<file path="src/rtl/full_subtractor_pkg.sv">
// rtl/full_subtractor_pkg.sv - shared constants and reference model for full_subtractor
package full_subtractor_pkg;

    localparam int WIDTH_DEFAULT = 1;
    localparam int WIDTH_MAX     = 64;

    // Returns {borrow, diff} with borrow at bit position width and diff in bits width-1:0.
    function automatic logic [WIDTH_MAX:0] ref_sub(
        input logic [WIDTH_MAX-1:0] a,
        input logic [WIDTH_MAX-1:0] b,
        input logic                 c,
        input int                   width = WIDTH_DEFAULT
    );
        logic [WIDTH_MAX-1:0] mask;
        logic [WIDTH_MAX:0]   r;
        logic [WIDTH_MAX:0]   res;
        mask = (width >= WIDTH_MAX) ? '1 : ((64'd1 << width) - 64'd1);
        r    = {1'b0, a & mask} - {1'b0, b & mask} - {{WIDTH_MAX{1'b0}}, c};
        // Any negative result sign-extends through bit width of the 65-bit difference.
        res  = {1'b0, r[WIDTH_MAX-1:0] & mask};
        res[width[6:0]] = r[width[6:0]];
        return res;
    endfunction

endpackage

</file>
<file path="src/rtl/full_subtractor_fs_bit.sv">
// rtl/full_subtractor_fs_bit.sv - combinational one-bit full subtractor cell
module fs_bit (
    input  logic a,
    input  logic b,
    input  logic bin,
    output logic d,
    output logic bout
);

    assign d    = a ^ b ^ bin;
    assign bout = (~a & b) | (~(a ^ b) & bin);

endmodule

</file>
<file path="src/rtl/full_subtractor.sv">
// rtl/full_subtractor.sv - registered ripple-borrow subtractor; FULL_SUBTRACTOR_OVF_EN adds the ovf output
module full_subtractor
    import full_subtractor_pkg::*;
#(
    parameter int WIDTH = WIDTH_DEFAULT
) (
    input  logic             clk,
    input  logic             rst_n,
    input  logic             in_valid,
    input  logic [WIDTH-1:0] a,
    input  logic [WIDTH-1:0] b,
    input  logic             c,
    output logic             out_valid,
    output logic [WIDTH-1:0] diff,
    output logic             borrow
`ifdef FULL_SUBTRACTOR_OVF_EN
    ,
    output logic             ovf
`endif
);

    logic [WIDTH:0]   bchain;
    logic [WIDTH-1:0] diff_next;

    assign bchain[0] = c;

    for (genvar i = 0; i < WIDTH; i++) begin : g_bit
        fs_bit u_bit (
            .a    (a[i]),
            .b    (b[i]),
            .bin  (bchain[i]),
            .d    (diff_next[i]),
            .bout (bchain[i+1])
        );
    end

    // Data registers load only on in_valid so idle (possibly X) operands never reach state.
    always_ff @(posedge clk or negedge rst_n) begin
        if (!rst_n) begin
            out_valid <= 1'b0;
            diff      <= '0;
            borrow    <= 1'b0;
        end else begin
            out_valid <= in_valid;
            if (in_valid) begin
                diff   <= diff_next;
                borrow <= bchain[WIDTH];
            end
        end
    end

`ifdef FULL_SUBTRACTOR_OVF_EN
    logic ovf_next;

    assign ovf_next = (a[WIDTH-1] ^ b[WIDTH-1]) & (a[WIDTH-1] ^ diff_next[WIDTH-1]);

    always_ff @(posedge clk or negedge rst_n) begin
        if (!rst_n) begin
            ovf <= 1'b0;
        end else if (in_valid) begin
            ovf <= ovf_next;
        end
    end
`endif

endmodule

</file>
<file path="config.mk">
export PLATFORM = asap7
export DESIGN_NAME = full_subtractor
export DESIGN_NICKNAME = d
export VERILOG_FILES = /design/src/rtl/full_subtractor_pkg.sv /design/src/rtl/full_subtractor_fs_bit.sv /design/src/rtl/full_subtractor.sv
export SDC_FILE = /design/constraint.sdc
export NUM_CORES = 1
export LEC_CHECK = 0
export BUFFER_PORTS_ARGS = -buffer_cell BUFx2_ASAP7_75t_R
export CAP_MARGIN = 20
export CORE_AREA = 1 1 5.1 5.3
export CORNER = BC
export DETAILED_ROUTE_END_ITERATION = 7
export DIE_AREA = 0 0 6.1 6.3
export HOLD_SLACK_MARGIN = 3.0
export PLACE_DENSITY = 0.36
export SETUP_SLACK_MARGIN = 2.0
export SLEW_MARGIN = 25
export SYNTH_ARGS = -nofsm -noshare
export SYNTH_HDL_FRONTEND = slang
export SYNTH_SLANG_ARGS = --single-unit
</file>
<file path="constraint.sdc">
# times in ps, capacitances in fF
create_clock -name clk -period 80 [get_ports clk]
set_clock_uncertainty 5 [all_clocks]
set_input_delay 16 -clock clk [delete_from_list [all_inputs] [get_ports clk]]
set_output_delay 16 -clock clk [all_outputs]
set_load 2 [all_outputs]
</file>
**After elaboration in Yosys (flattened, before gate mapping)**

Cells that the tools add are included.

- Bits in registers: 3
- Input bits: 6
- Output and inout port bits: 3
- Logic and storage cells: 10

- Bitwise gates (word level): 7

Operator list:

| kind | number |
|---|---|
| 1-bit bitwise AND | 2 |
| 1-bit NOT | 2 |
| 1-bit XOR | 2 |
| 1-bit OR | 1 |

**Logic depth before layout (Yosys ltp)**

- Depth in word-level cells: 4
- Depth in mapped cells: 4
- Depth with buffers taken out: 4

**Modules after synthesis**

From an unflattened synthesis, not the netlist that was laid out.

- Cells, all modules: 14
- Area total of the unflattened synthesis: 2.041 um^2

Modules (own cells, without submodules):

| module | times used | cells each | area an instance (um^2) | sequential area each (um^2) |
|---|---|---|---|---|
| full_subtractor | 1 | 11 | 1.691 | 1.137 |
| fs_bit | 1 | 3 | 0.350 | 0.000 |

**Least setup slack after synthesis**

No wires, ideal clock.

- Path type: in2reg
- Start point: input port a
- End point: register diff
- Library setup time: 14.6 ps
- Arrival time: 66.8 ps
- Required time: 60.4 ps
- Slack: -6.5 ps
- Stages on the path: 3
- Path buffers: 0
- Path through: INVx1 FAx1 AO21x2

- Cells in the longest elaborated chain, start to end: 2

Ends and longest elaborated chain:

| item | RTL line | source |
|---|---|---|
| from (decl) | full_subtractor.sv:10 | `input logic [WIDTH-1:0] a,` |
| 1-bit XOR (2 in a row) | full_subtractor_fs_bit.sv:10 | `assign d = a ^ b ^ bin;` |
| via diff_next | full_subtractor.sv:23 | `logic [WIDTH-1:0] diff_next;` |
| to (signal assigned) | full_subtractor.sv:46 | `diff <= diff_next;` |
| to (decl) | full_subtractor.sv:14 | `output logic [WIDTH-1:0] diff,` |

The timed path passes the listed nets, and every way through them passes these cells.
A chain may end at the register's enable or synchronous reset.

**Final worst setup path**

- Start point: register diff
- End point: output port diff

No word-level cell between the ends.

==> flow_metrics.env <==
export IMPL_outcome="finished, violations left"
export IMPL_violations="negative setup slack"
export IMPL_synth_top_area_cell="DFFASRHQNx1"
export IMPL_clock_latency_ps=25
export IMPL_final_cell_mix="14 x BUFx2, 5 x BUFx3, 3 x DFFASRHQNx1, 3 x TIEHIx1"
export IMPL_diodes=0
export IMPL_gr_total_overflow=0
export IMPL_die_area_um2=38.4
export IMPL_endpoint_kind="output port"
export IMPL_grt_max_degree=6
export IMPL_crit_slowest_cell="DFFASRHQNx1"
export IMPL_fin_tns_setup_ps=-114
export IMPL_startpoint_type="flop"
export IMPL_ys_ff_latch=3
export IMPL_dr_pass1_iters=1
export IMPL_fmax_mhz=9010
export IMPL_drive_gt1_share_pct=67.6
export IMPL_drt_iter0_drc=0
export IMPL_setup_viol=5
export IMPL_yosysWarnings=1
export IMPL_grtUsageTotal_pct=1.67
export IMPL_syn_inst=13
export IMPL_cts_buffers=3
export IMPL_drtAntennaViolNets=0
export IMPL_grt_pass1_wl_um=76
export IMPL_finalCritPeriodShare_pct=139
export IMPL_dpl_cell_area_um2=3.51
export IMPL_port_buffers=8
export IMPL_path_cells="INVx1 > BUFx3"
export IMPL_fp_dieW_um=6.10
export IMPL_fill_cells=91
export IMPL_hp_class="in -> reg"
export IMPL_netlist_area_um2=1.95
export IMPL_synth_top_cell_area_share_pct=58.2
export IMPL_finalMaxSlewViolations=0
export IMPL_worst_path_max_fanout=2
export IMPL_fin_hold_ws_ps=13.4
export IMPL_synth_cell_type_count=9
export IMPL_cp_arrival_ps=90
export IMPL_nets=42
export IMPL_cts_tree="done"
export IMPL_irDropWorstVdd_mv=9.60
export IMPL_area_delta_synth_final_pct=125
export IMPL_fin_cells=64
export IMPL_grt_pass1_vias=204
export IMPL_slowest_delay_ps=42
export IMPL_placed_cells=53
export IMPL_path_class="reg -> out"
export IMPL_vias=179
export IMPL_clockBufferDepth=2
export IMPL_io_pin_count=9
export IMPL_avgSynthCellArea_um2=0.150
export IMPL_synth_seq_area_share_pct=58.2
export IMPL_critical_path_required_ps=59
export IMPL_die_h_um=6.30
export IMPL_leakagePower_nw=1.81
export IMPL_cts_clk_slew_worst_paths_ps=7
export IMPL_drcViolationCount=0
export IMPL_grt_setup_unrepaired="yes"
export IMPL_drt_vias_per_instance=2.80
export IMPL_routed_wl_um=41
export IMPL_powerDensity_nw_per_um2=46100
export IMPL_initial_core_util_pct=11.9
export IMPL_power_uw=202
export IMPL_wl_per_cell_um=0.641
export IMPL_num_rows=15
export IMPL_cts_sinks=3
export IMPL_final_common_cell="BUFx2"
export IMPL_place_gp_congestion=0.464
export IMPL_min_period_ps=111
export IMPL_hold_viol_final=0
export IMPL_cts_root_buf="BUFx2"
export IMPL_dpl_hpwl_um=34.9
export IMPL_stdcell_area_um2=4.39
export IMPL_htreeDepth=1
export IMPL_worst_slack_ps=-30.9
export IMPL_slew_headroom_pct=91.1
export IMPL_worstMarginPinSlew_ps=28.3
export IMPL_core_um2=16.4
export IMPL_maxCapViolCount=0
export IMPL_ys_top_cells_by_area="DFFASRHQNx1 58%, FAx1 10%, INVx1 6.7%"
==> routing by layer <==
layer  vias to the layer above  track usage, %  part of all wire (%)  wire length, µm
M1                          73               -                     -                -
M4                           4            1.61                    15                6
M6                           0               0                     0                0
M2                          88            2.97                    39               16
M7                           -               0                     0                0
M5                           0            1.31                   4.9                2
M3                          14            2.60                    37               15
==> flip-flops by register name, summed over array words and instances, names as in the netlist <==
register / cells
diff: 1
out_valid: 1
borrow: 1
==> per-stage QoR <==
step           worst slack [ps]  util (%)
4_1_cts                   -31.0      26.8
6_report                  -30.9      26.8
2_1_floorplan             -4.04         -
5_1_grt                   -33.3      26.8
3_5_place_dp              -19.4      21.4
3_3_place_gp              -18.8      21.4
==> repair_timing <==
action,4_1_cts,5_1_grt
hold buffers,5,0
setup buffers,2,1
resized for setup,3,0
endpoints found under the setup margin,5,5
endpoints found under the hold margin,4,0
==> cell type report <==
cell class                      instances  area [µm²]  share of cell area, %
Sequential cell                         3        1.14                   25.9
Inverter                                4       0.204                   4.65
Tap cell                               30       0.875                   19.9
Clock buffer                            4       0.292                   6.64
Multi-Input combinational cell          5       0.583                   13.3
Tie cell                                3       0.131                   2.99
Timing Repair Buffer                   15        1.17                   26.6
==> cells in the mapped netlist <==
| library cell | number |
|---|---|
| FAx1 | 1 |
| INVx1 | 3 |
| TIEHIx1 | 1 |
| NAND2x1 | 1 |
| DFFASRHQNx1 | 3 |
| AO21x2 | 1 |
| NOR2x1 | 1 |
| OA21x2 | 1 |
| INVx2 | 1 |
==> where the power goes <==
| part | internal (mW) | leakage [nW] | switching (mW) |
|---|---|---|---|
| Sequential | 0.0540 | 0.357 | 0.00326 |
| Clock | 0.0652 | 0.174 | 0.0286 |
| Combinational | 0.0307 | 1.27 | 0.0206 |
| Total | 0.150 | 1.81 | 0.0524 |
==> worst paths after layout <==
check | startpoint | endpoint | slack (ps) | cells after the start
worst min-delay path | c | diff | 13 | 3
worst max register to register | diff | diff | -17 | 3
min in group asynchronous | rst_n | borrow | 14 | 4
worst min register to register | borrow | borrow | 56 | 3
worst max-delay path | diff | diff | -31 | 2
max in group asynchronous | rst_n | out_valid | 45 | 4
==> critical path: cells and delay by family (launching register included) <==
kind     cells  cell delay (ps)
flops        1               42
buf+inv      2               23
==> cell families (layout without fill, tap and decap cells) <==
| logic type | after synthesis | in the layout | share of synthesized area, % |
|---|---|---|---|
| compound gates | 2 | 2 | 10.4 |
| other cells | 1 | 3 | 2.24 |
| fa+ha+maj | 1 | 1 | 10.4 |
| buf+inv | 4 | 23 | 9.70 |
| flops | 3 | 3 | 58.2 |
| simple gates | 2 | 2 | 8.96 |
(Power assumes the default switching activity.)
